<file path="src/rtl/key_conditioner_pkg.sv">
// Shared constants and helpers for the push-button conditioning path.
package key_conditioner_pkg;

  localparam int CLK_HZ      = 50_000_000;
  localparam int DEBOUNCE_MS = 10;

  // Converts a hold time in milliseconds into CLOCK_50 cycles.
  function automatic int msToCycles(input int ms);
    return (CLK_HZ / 1000) * ms;
  endfunction

  localparam int DEBOUNCE_CYCLES_DEF = msToCycles(DEBOUNCE_MS);

  // Edge decision for one key on one clock edge.
  typedef enum logic [1:0] {
    EDGE_NONE    = 2'd0,
    EDGE_PRESS   = 2'd1,
    EDGE_RELEASE = 2'd2
  } keyEdge_t;

endpackage

</file>
<file path="src/rtl/key_conditioner_if.sv">
// Raw key pins in, conditioned level and edge pulses out.
interface key_conditioner_if #(
  parameter int NUM_KEYS = 4
);
  logic [NUM_KEYS-1:0] KEY;
  logic [NUM_KEYS-1:0] key_level;
  logic [NUM_KEYS-1:0] key_press;
  logic [NUM_KEYS-1:0] key_release;

  modport master (
    output KEY,
    input  key_level,
    input  key_press,
    input  key_release
  );

  modport slave (
    input  KEY,
    output key_level,
    output key_press,
    output key_release
  );
endinterface

</file>
<file path="src/rtl/key_debounce.sv">
// One key: two-flop synchronizer, qualification counter, stable level,
// and registered press/release pulses.
module key_debounce
  import key_conditioner_pkg::*;
#(
  parameter int DEBOUNCE_CYCLES = DEBOUNCE_CYCLES_DEF
) (
  input  logic clk,
  input  logic rst,
  input  logic keyN,
  output logic level,
  output logic pressPulse,
  output logic releasePulse
);

  localparam int CNT_W = $clog2(DEBOUNCE_CYCLES);
  localparam logic [CNT_W-1:0] CNT_MAX = CNT_W'(DEBOUNCE_CYCLES - 1);

  logic             keySyncP0;
  logic             keySyncP1;
  logic             sample;
  logic             stable;
  logic [CNT_W-1:0] holdCnt;
  logic             pressP2;
  logic             releaseP2;
  keyEdge_t         keyEdge;

  // Stage 0/1: bring the asynchronous pin into CLOCK_50; reset refills with "released".
  always_ff @(posedge clk) begin
    if (rst) begin
      keySyncP0 <= 1'b1;
      keySyncP1 <= 1'b1;
    end else begin
      keySyncP0 <= keyN;
      keySyncP1 <= keySyncP0;
    end
  end

  assign sample = ~keySyncP1;

  // Decide whether this edge accepts a change, and in which direction.
  always_comb begin
    keyEdge = EDGE_NONE;
    if ((sample != stable) && (holdCnt == CNT_MAX)) begin
      keyEdge = sample ? EDGE_PRESS : EDGE_RELEASE;
    end
  end

  // Stage 2: count consecutive disagreeing samples; any agreement restarts the window.
  always_ff @(posedge clk) begin
    if (rst) begin
      stable    <= 1'b0;
      holdCnt   <= '0;
      pressP2   <= 1'b0;
      releaseP2 <= 1'b0;
    end else begin
      pressP2   <= (keyEdge == EDGE_PRESS);
      releaseP2 <= (keyEdge == EDGE_RELEASE);
      if (sample == stable) begin
        holdCnt <= '0;
      end else if (keyEdge != EDGE_NONE) begin
        stable  <= sample;
        holdCnt <= '0;
      end else begin
        holdCnt <= holdCnt + 1'b1;
      end
    end
  end

  assign level        = stable;
  assign pressPulse   = pressP2;
  assign releasePulse = releaseP2;

endmodule

</file>
<file path="src/rtl/key_conditioner.sv">
// Conditions NUM_KEYS active-low push-buttons into clean active-high levels
// and single-cycle press/release pulses. Keys are fully independent.
module key_conditioner
  import key_conditioner_pkg::*;
#(
  parameter int NUM_KEYS        = 4,
  parameter int DEBOUNCE_CYCLES = DEBOUNCE_CYCLES_DEF
) (
  input logic               CLOCK_50,
  input logic               reset,
  key_conditioner_if.slave  keyBus
);

  logic [NUM_KEYS-1:0] levelVec;
  logic [NUM_KEYS-1:0] pressVec;
  logic [NUM_KEYS-1:0] releaseVec;

  for (genvar i = 0; i < NUM_KEYS; i++) begin : gKey
    key_debounce #(
      .DEBOUNCE_CYCLES(DEBOUNCE_CYCLES)
    ) uDebounce (
      .clk          (CLOCK_50),
      .rst          (reset),
      .keyN         (keyBus.KEY[i]),
      .level        (levelVec[i]),
      .pressPulse   (pressVec[i]),
      .releasePulse (releaseVec[i])
    );
  end

  assign keyBus.key_level   = levelVec;
  assign keyBus.key_press   = pressVec;
  assign keyBus.key_release = releaseVec;

endmodule

</file>
<file path="src/flat_wrapper.sv">
// flat-port wrapper written by rule: the top's interface ports become plain ports
module key_conditioner_flat import key_conditioner_pkg::*;
#(
  parameter int NUM_KEYS        = 4,
  parameter int DEBOUNCE_CYCLES = DEBOUNCE_CYCLES_DEF
)
  (CLOCK_50, reset, keyBus_KEY, keyBus_key_level, keyBus_key_press, keyBus_key_release);
  key_conditioner_if #(.NUM_KEYS(NUM_KEYS)) keyBus_i ();
  input logic CLOCK_50;
  input logic reset;
  input wire logic [$bits(keyBus_i.KEY)-1:0] keyBus_KEY;
  output wire logic [$bits(keyBus_i.key_level)-1:0] keyBus_key_level;
  output wire logic [$bits(keyBus_i.key_press)-1:0] keyBus_key_press;
  output wire logic [$bits(keyBus_i.key_release)-1:0] keyBus_key_release;
  assign keyBus_i.KEY = keyBus_KEY;
  assign keyBus_key_level = keyBus_i.key_level;
  assign keyBus_key_press = keyBus_i.key_press;
  assign keyBus_key_release = keyBus_i.key_release;
  key_conditioner #(.NUM_KEYS(NUM_KEYS), .DEBOUNCE_CYCLES(DEBOUNCE_CYCLES)) u_core (.CLOCK_50(CLOCK_50), .reset(reset), .keyBus(keyBus_i));
endmodule
</file>
<file path="config.mk">
export PLATFORM = asap7
export DESIGN_NAME = key_conditioner_flat
export DESIGN_NICKNAME = d
export VERILOG_FILES = /design/src/rtl/key_conditioner_pkg.sv /design/src/rtl/key_conditioner_if.sv /design/src/rtl/key_debounce.sv /design/src/rtl/key_conditioner.sv /design/src/flat_wrapper.sv
export SDC_FILE = /design/constraint.sdc
export NUM_CORES = 1
export LEC_CHECK = 0
export BUFFER_PORTS_ARGS = -buffer_cell BUFx3_ASAP7_75t_R
export CAP_MARGIN = 20
export CORE_MARGIN = 1
export CORE_UTILIZATION = 61
export CORNER = TC
export DETAILED_ROUTE_END_ITERATION = 16
export GPL_TIMING_DRIVEN = 0
export HOLD_SLACK_MARGIN = 3.0
export PLACE_DENSITY = 0.81
export SLEW_MARGIN = 5
export SYNTH_ARGS = -nofsm -noshare
export SYNTH_HDL_FRONTEND = slang
export SYNTH_SLANG_ARGS = --single-unit
</file>
<file path="constraint.sdc">
# times in ps, capacitances in fF
create_clock -name CLOCK_50 -period 374 [get_ports CLOCK_50]
set_clock_uncertainty 5 [all_clocks]
set_input_delay 74.8 -clock CLOCK_50 [delete_from_list [all_inputs] [get_ports CLOCK_50]]
set_output_delay 74.8 -clock CLOCK_50 [all_outputs]
set_load 2 [all_outputs]
</file>
Word level (Yosys, flattened, before mapping). Index checks and enable logic that the tools add are counted.

Flip-flop bits (word level): 96. Bits in latches: 0. RAM bits: 0. Bits in read-only memories: 0. Input port bits: 6. Output and inout bits: 12. Memories: 0.

Add/subtract/negate cells: 4. Multipliers: 0. Div/mod/pow operators: 0. $lt $le $gt $ge: 0. Equality and inequality tests: 20. Shifts and indexed selects: 0. Muxes and demuxes: 8. Bitwise logic cells: 8. Reduce and logical (&&, ||, !) cells: 16.

Operators by type and width (number): 19-bit by 1-bit adder with 19-bit output, second input constant (4); 19-bit == test, second input constant (4); 2-bit two-way mux (8); 3-bit OR reduction (4); 2-bit by 1-bit == test with 1-bit output, second input constant (4); 2-bit == test, second input constant (4); 1-bit NOT (8); 2-bit AND reduction (4); 2-bit nonzero test (4); 1-bit == test (4); 1-bit logical AND (4); 1-bit != test (4).

Longest topological paths before layout. Gate-level depths: netlist of the first run.

Word-level depth: 6. Gate-level depth with buffers: 7.

By module. From an unflattened synthesis of the first run, not the netlist that was laid out.

Cells, all modules: 420. Area, all modules: 59.486 sq um.

Modules (own cells, without submodules): key_debounce (instances 4, cells an instance 105, area an instance 14.872 sq um).

Worst setup path after synthesis of the first run. No wires, ideal clock.

Path type: register to register. Start: register u_core.gKey[2].uDebounce.holdCnt[0]. End: register u_core.gKey[2].uDebounce.holdCnt[14]. Arrival: 281.8 ps. Required time: 352.0 ps. Setup slack: 70.2 ps. Cell stages (with the launch flop): 7. Clock period less this slack: 303.8 ps. Path through: DFFHQNx1 -> OR5x1 -> BUFx3 -> OR3x2 -> OR4x1 -> XOR2x2 -> AND2x2.

Cells in the longest elaborated chain, start to end: 5. Elaborated cells on any way between the ends: 6. Classes of those cells: 1 x add/sub; 1 x eq/ne; 1 x mux; 3 x reduce/logical.

RTL lines: start, declared (RTL line key_debounce.sv:23) `logic [CNT_W-1:0] holdCnt;`; start signal, assigned (RTL line key_debounce.sv:65) `holdCnt <= holdCnt + 1'b1;`; branches (longest 5 deep; another with 19-bit by 1-bit adder with 19-bit output).

Several ways; the timed one is not identified. A chain may end at the register's enable or synchronous reset.

Worst setup path in the final report of the first run. Same ends and word-level chain as after synthesis.

==> flow_summary_export.csv, run 1 <==
group,metric,value,unit
run_status,status,"complete, no violations",
place,dp_cells,523,
cells_and_area,diodes,0,
detailed_routing,wire_per_inst,1.46,um
cells_and_area,stdcell_count,539,
clock_network,clock_path_buffers,2,
clock_network,clk_pin_slew,46,ps
timing,fin_crit,326,ps
floorplan,die_w,11.9,um
logic_synthesis,synth.distinct_cells,28,
clock_network,htree_levels,3,
worst_setup_path,r2r_slack,48,ps
global_routing,grtUsagem4,1.86,%
detailed_routing,drt-pass1-iter-count,4,
cells_and_area,areaGrowthSynthToFinish,8.87,%
worst_setup_path,slowest_stage,"DFFHQNx1",
pwr,power.density,7530,mW/mm^2
global_routing,gr-usage-m3,14.9,%
hold_path,hold_path.startpoint,"keyBus_KEY[0]",
timing,rsz0062_at_grt,"no",
clock_network,cts_resized,0,
place,io_buffer_count,16,
worst_setup_path,crit_path_end,"u_core.gKey[2].uDebounce.holdCnt[14]",
logic_synthesis,ys.flop_type,"DFFHQNx1",
clock_network,cts_setup_buffers,0,
logic_synthesis,ys_warn_count,1,
cells_and_area,drive_gt1_share,25.1,%
global_routing,gr-usage-m2,16.4,%
cells_and_area,fill_cells,501,
detailed_routing,num_vias,3552,
detailed_routing,detail-route-antenna-nets,0,
place,place_area,62.7,um^2
worst_setup_path,r2r_end,"u_core.gKey[2].uDebounce.holdCnt[14]",
global_routing,grt_max_degree,16,
timing,hold_viol,0,
timing,fmaxAchievable,3.07,GHz
logic_synthesis,synth_cells,435,
place,routabilityCongestion,0.519,
detailed_routing,drtIter0Drc,61,
pwr,total_power,0.485,mW
cells_and_area,nNetsFinal,468,
logic_synthesis,synthArstFlopShare,0,%
worst_setup_path,setup.worst_path.start_class,"flip-flop",
detailed_routing,via_per_inst,6.59,
cells_and_area,final_area,64.5,um^2
global_routing,grt_pass1_wl,1380,um
clock_network,root_buffer,"BUFx2",
cells_and_area,fin_util,67.8,%
timing,worst_pin_slew,106,ps
worst_setup_path,max_stage_delay,78,ps
timing,max_slew_margin,66.7,%
hold_path,hold_depth,2,
floorplan,rows,36,
logic_synthesis,synth_fp_nets,441,
clock_network,hold_buffers,0,
detailed_routing,drcViolationCount,0,
flow_run,max-cap-violations,0,
detailed_routing,m2Wirelength,333,um
worst_setup_path,reg2regPathDepth,6,
worst_setup_path,crit_start,"u_core.gKey[2].uDebounce.holdCnt[0]",
floorplan,io_pins,18,
worst_setup_path,critPathCaptureType,"flip-flop",
pwr,peakVddDrop,0.00237,V
clock_network,cts_tree,"built",
global_routing,track_usage,7.38,%
global_routing,gr-total-overflow,0,
worst_setup_path,path_max_fanout,8,
logic_synthesis,ys_ff_latch,96,
detailed_routing,wl_m3,390,um
clock_network,cts_made_buffers,9,
worst_setup_path,r2r_start,"u_core.gKey[2].uDebounce.holdCnt[0]",
clock_network,clk_latency,70,ps
worst_setup_path,cp_data_required_time,425,ps
floorplan,dieArea,140,um^2
global_routing,grt_pass1_vias,3410,
detailed_routing,routed_wl,786,um
global_routing,busiest_layer,"M2",
floorplan,dieHeight,11.9,um
worst_setup_path,path_cells,"OR5x1, BUFx3, OR3x2, OR4x1, XOR2x2, AND2x2",
logic_synthesis,syn_area_per_cell,0.136,um^2
timing,final-setup-viol-count,0,
worst_setup_path,criticalPathCategory,"flip-flop to flip-flop",
pwr,leakage,59.2,nW
place,dp.final_hpwl,572,um
logic_synthesis,synth-seq-area-share,47.3,%
timing,slew_violations,0,
clock_network,cts.sinks,96,
floorplan,coreArea,95.0,um^2
timing,setup_tns,0,ps
timing,final.period_utilization,87.2,%
logic_synthesis,synthesis.area,59.2,um^2
floorplan,initial_core_util,62.3,%
detailed_routing,wl_m4,42,um
worst_setup_path,critPathArrivalTime,377,ps
hold_path,hp-class,"primary input to flip-flop",
per-layer routing:
| metal | vias up | part of all wire (%) |
|---|---|---|
| M6 | 0 | 0 |
| M2 | 1880 | 42 |
| M7 | - | 0 |
| M4 | 23 | 5.3 |
| M5 | 0 | 2.7 |
| M3 | 117 | 50 |
| M1 | 1532 | - |
flip-flops by register name (all words and copies together), names as in the netlist:
register	count
u_core.gKey.uDebounce.holdCnt	76
u_core.gKey.uDebounce.keySyncP0	4
u_core.gKey.uDebounce.keySyncP1	4
u_core.gKey.uDebounce.level	4
u_core.gKey.uDebounce.pressPulse	4
u_core.gKey.uDebounce.releasePulse	4
worst max-delay path, delay by kind of cell (launching register included):
family / cells / cell delay [ps]
buffers and inverters: 1 / 26
and+or+nand+nor: 4 / 163
DFF: 1 / 78
xor gates and xnor gates: 1 / 38
through the flow:
step	hold WS, ps	worst slack [ps]
floorplan	40.7	70.2
global placement	40.9	60.1
detailed placement	41.0	58.5
CTS	12.2	49.9
global route	6.41	39.9
finish	13.8	48.0
cells in the mapped netlist (4+ instances only):
library cell  number  area (um^2)
AND5x1             5        0.583
AND4x1            13         1.33
OAI21x1           10         1.17
OR3x1             28         2.45
NOR2x1             5        0.437
BUFx2             18         1.31
OR5x1              8        0.933
OR4x1             20         2.04
BUFx3              4        0.350
AND2x2            16         1.40
AND3x1            68         5.95
DFFHQNx1          96         28.0
OR2x2             21         1.84
NAND2x1           54         4.72
INVx1             34         1.49
XOR2x2            11         1.76
kinds of logic (layout without fill, tap and decap cells):
logic type	count (synthesis)	in the layout	synth area share [%]
flip-flops	96	96	47.3
buffers and inverters	57	89	5.57
AO/OA/AOI/OAI	16	16	3.32
AND/OR/NAND/NOR	249	249	39.2
XOR/XNOR	17	17	4.68
power by group:
| group | internal [mW] | switching [mW] | total [mW] |
|---|---|---|---|
| Clock | 0.0729 | 0.100 | 0.173 |
| Combinational | 0.00390 | 0.00445 | 0.00839 |
| Sequential | 0.302 | 0.00149 | 0.303 |
| Total | 0.379 | 0.106 | 0.485 |
how the worst min path moves through the flow:
stage / to / slack [ps]
detailed placement: u_core.gKey[1].uDebounce.keySyncP1 / 41
finish: u_core.gKey[0].uDebounce.keySyncP0 / 14
global placement: u_core.gKey[3].uDebounce.keySyncP1 / 41
CTS: u_core.gKey[3].uDebounce.keySyncP0 / 12
floorplan: u_core.gKey[0].uDebounce.keySyncP1 / 41
global route: u_core.gKey[3].uDebounce.keySyncP0 / 6
cell type report:
type                            count  area (um^2)  area share (%)
Multi-Input combinational cell    282         27.9            43.3
Buffer                             23         1.81            2.80
Clock buffer                       14         1.56            2.42
Sequential cell                    96         28.0            43.4
Clock inverter                      2        0.190           0.294
Inverter                           34         1.49            2.31
Timing Repair Buffer               16         1.40            2.17
Tap cell                           72         2.10            3.26
placed cells by master, fill, tap and decap left out, types with 2 or more instances in the layout:
| master | n |
|---|---|
| DFFHQNx1 | 96 |
| XNOR2x1 | 3 |
| OAI21x1 | 10 |
| BUFx2 | 27 |
| INVx1 | 34 |
| OR3x2 | 2 |
| AOI211x1 | 2 |
| AND5x1 | 5 |
| NAND2x1 | 54 |
| XOR2x2 | 11 |
| AND2x4 | 3 |
| OR4x1 | 20 |
| AND3x1 | 68 |
| NAND3x1 | 3 |
| BUFx4f | 4 |
| BUFx3 | 20 |
| OR3x1 | 28 |
| OA211x2 | 3 |
| NOR2x1 | 5 |
| OR5x1 | 8 |
| XNOR2x2 | 3 |
| OR2x2 | 21 |
| AND2x2 | 16 |
| AND4x1 | 13 |
(Power assumes the default switching activity.)
==> run 2, diff against run 1 <==
--- a/config.mk
+++ b/config.mk
@@ -8,12 +8,11 @@
 export BUFFER_PORTS_ARGS = -buffer_cell BUFx3_ASAP7_75t_R
 export CAP_MARGIN = 20
 export CORE_MARGIN = 1
-export CORE_UTILIZATION = 61
+export CORE_UTILIZATION = 25
 export CORNER = TC
 export DETAILED_ROUTE_END_ITERATION = 16
 export GPL_TIMING_DRIVEN = 0
 export HOLD_SLACK_MARGIN = 3.0
-export PLACE_DENSITY = 0.81
 export SLEW_MARGIN = 5
 export SYNTH_ARGS = -nofsm -noshare
 export SYNTH_HDL_FRONTEND = slang
==> flow_summary_export.csv, run 2 (synthesis results as in run 1) <==
group,metric,value,unit
timing,max_slew_margin,65.6,%
cells_and_area,nNetsFinal,468,
cells_and_area,drive_gt1_share,25.1,%
cells_and_area,mostFrequentLayoutCells,"DFFHQNx1 (96), AND3x1 (68), NAND2x1 (54)",
clock_network,root_buffer,"BUFx4",
clock_network,clk_latency,66,ps
timing,final.period_utilization,85.1,%
detailed_routing,drcViolationCount,0,
floorplan,die_w,17.4,um
cells_and_area,largest-register,"u_core.gKey.uDebounce.holdCnt",
place,dp.final_hpwl,644,um
timing,fmaxAchievable,3.14,GHz
cells_and_area,multi_input_area,27.9,um^2
worst_setup_path,path_buf_inv,1,
global_routing,gr-total-overflow,0,
detailed_routing,wire_per_inst,1.54,um
worst_setup_path,setup.worst_path.start_class,"flip-flop",
clock_network,clk_pin_slew,28,ps
worst_setup_path,cp_data_required_time,426,ps
pwr,seqPwrFrac,56.9,%
cells_and_area,areaGrowthSynthToFinish,11.9,%
cells_and_area,fill_cells,1020,
place,routabilityCongestion,0.539,
timing,hold_viol,0,
timing,rsz0062_at_grt,"no",
floorplan,dieArea,302,um^2
clock_network,htree_levels,3,
detailed_routing,drt-pass1-iter-count,4,
clock_network,cts.sinks,96,
pwr,clkPwrFrac,41.5,%
floorplan,initial_core_util,25.5,%
floorplan,coreArea,232,um^2
pwr,p_switching,0.108,mW
cells_and_area,seqCellArea,28.0,um^2
cells_and_area,largest_reg_flops,76,
worst_setup_path,critPathArrivalTime,371,ps
detailed_routing,drtIter0Drc,61,
global_routing,grt_pass1_wl,1500,um
pwr,comb_power_share,1.6,%
clock_network,cts_resized,0,
timing,slew_violations,0,
timing,setup_tns,0,ps
timing,worst_pin_slew,110,ps
clock_network,cts_setup_buffers,0,
detailed_routing,num_vias,3578,
cells_and_area,diodes,0,
pwr,leakage,60.4,nW
worst_setup_path,max_stage_delay,73,ps
clock_network,cts_tree,"built",
detailed_routing,via_per_inst,6.18,
pwr,power.density,8060,mW/mm^2
timing,fin_crit,318,ps
worst_setup_path,path_cells,"OR5x1, BUFx3, OR3x2, OR4x1, XOR2x2, AND2x2",
timing,fin_hold_ws,20.4,ps
pwr,power.internal,0.426,mW
place,io_buffer_count,16,
run_status,status,"complete, no violations",
worst_setup_path,crit_family,"simple AND/OR/NAND/NOR gates",
clock_network,hold_buffers,0,
worst_setup_path,slowest_stage,"DFFHQNx1",
floorplan,io_pins,18,
pwr,switching_share,20.2,%
global_routing,grt_pass1_vias,3479,
flow_run,max-cap-violations,0,
clock_network,clock_path_buffers,2,
timing,timing.final.ws_setup,55.7,ps
worst_setup_path,path_max_fanout,8,
detailed_routing,detail-route-antenna-nets,0,
cells_and_area,final_common_cell,"DFFHQNx1",
worst_setup_path,criticalPathCategory,"flip-flop to flip-flop",
pwr,peakVddDrop,0.00320,V
floorplan,dieHeight,17.4,um
worst_setup_path,critPathCaptureType,"flip-flop",
place,dp_worst_setup_slack,56.0,ps
global_routing,track_usage,3.73,%
timing,final-setup-viol-count,0,
global_routing,grt_max_degree,16,
hold_path,hp-class,"primary input to flip-flop",
floorplan,rows,56,
detailed_routing,routed_wl,894,um
clock_network,cts_made_buffers,9,
run 2: changes by cell type in the layout (fill, tap and decap cells not counted), sizes merged:
cell and change:
INV -1, BUF +1
run 2: worst reg2reg max path: cells and delay by family, from the launching register on:
family	cells	stage delay (ps)
XOR/XNOR	1	38
buffers and inverters	1	26
flip-flops	1	73
AND/OR/NAND/NOR	4	167
run 2: path summary, 6_finish.rpt:
check | from | depth (start not counted) | slack (ps) | end
max | u_core.gKey[2].uDebounce.holdCnt[0] | 6 | 56 | u_core.gKey[2].uDebounce.holdCnt[14]
min reg2reg | u_core.gKey[2].uDebounce.keySyncP0 | 1 | 36 | u_core.gKey[2].uDebounce.keySyncP1
max reg2reg | u_core.gKey[2].uDebounce.holdCnt[0] | 6 | 56 | u_core.gKey[2].uDebounce.holdCnt[14]
min | keyBus_KEY[3] | 2 | 20 | u_core.gKey[3].uDebounce.keySyncP0
run 2: area by class of cell:
class | instances | area share (%)
Inverter | 34 | 2.24
Clock buffer | 15 | 3.41
Timing Repair Buffer | 16 | 2.11
Buffer | 23 | 2.73
Clock inverter | 1 | 0.176
Sequential cell | 96 | 42.3
Tap cell | 112 | 4.93
Multi-Input combinational cell | 282 | 42.1
run 2: per-layer routing:
layer,track usage (%),wire length [um],vias up
M2,8.04,371,1919
M1,-,-,1532
M3,7.35,446,108
M4,1.71,49,19
M5,1.15,26,0
M6,0,0,0
M7,0,0,-
run 2: stage by stage:
stage | util, % | power, mW | cell area (um^2) | instances
floorplan | - | 0.324 | 59.2 | 435
global placement | 27.5 | 0.326 | 63.9 | 563
detailed placement | 27.5 | 0.326 | 63.9 | 563
CTS | 28.6 | 0.539 | 66.3 | 579
global route | 28.6 | 0.548 | 66.3 | 579
finish | 28.6 | 0.534 | 66.3 | 579
run 2: power by group through the flow:
stage / logic, mW / registers, mW / clock network, mW
after floorplan: 0.00658 / 0.317 / 0
after global placement: 0.00859 / 0.317 / 0
after detailed placement: 0.00860 / 0.317 / 0
after CTS: 0.00864 / 0.304 / 0.226
after global routing: 0.00907 / 0.304 / 0.235
final: 0.00848 / 0.304 / 0.222
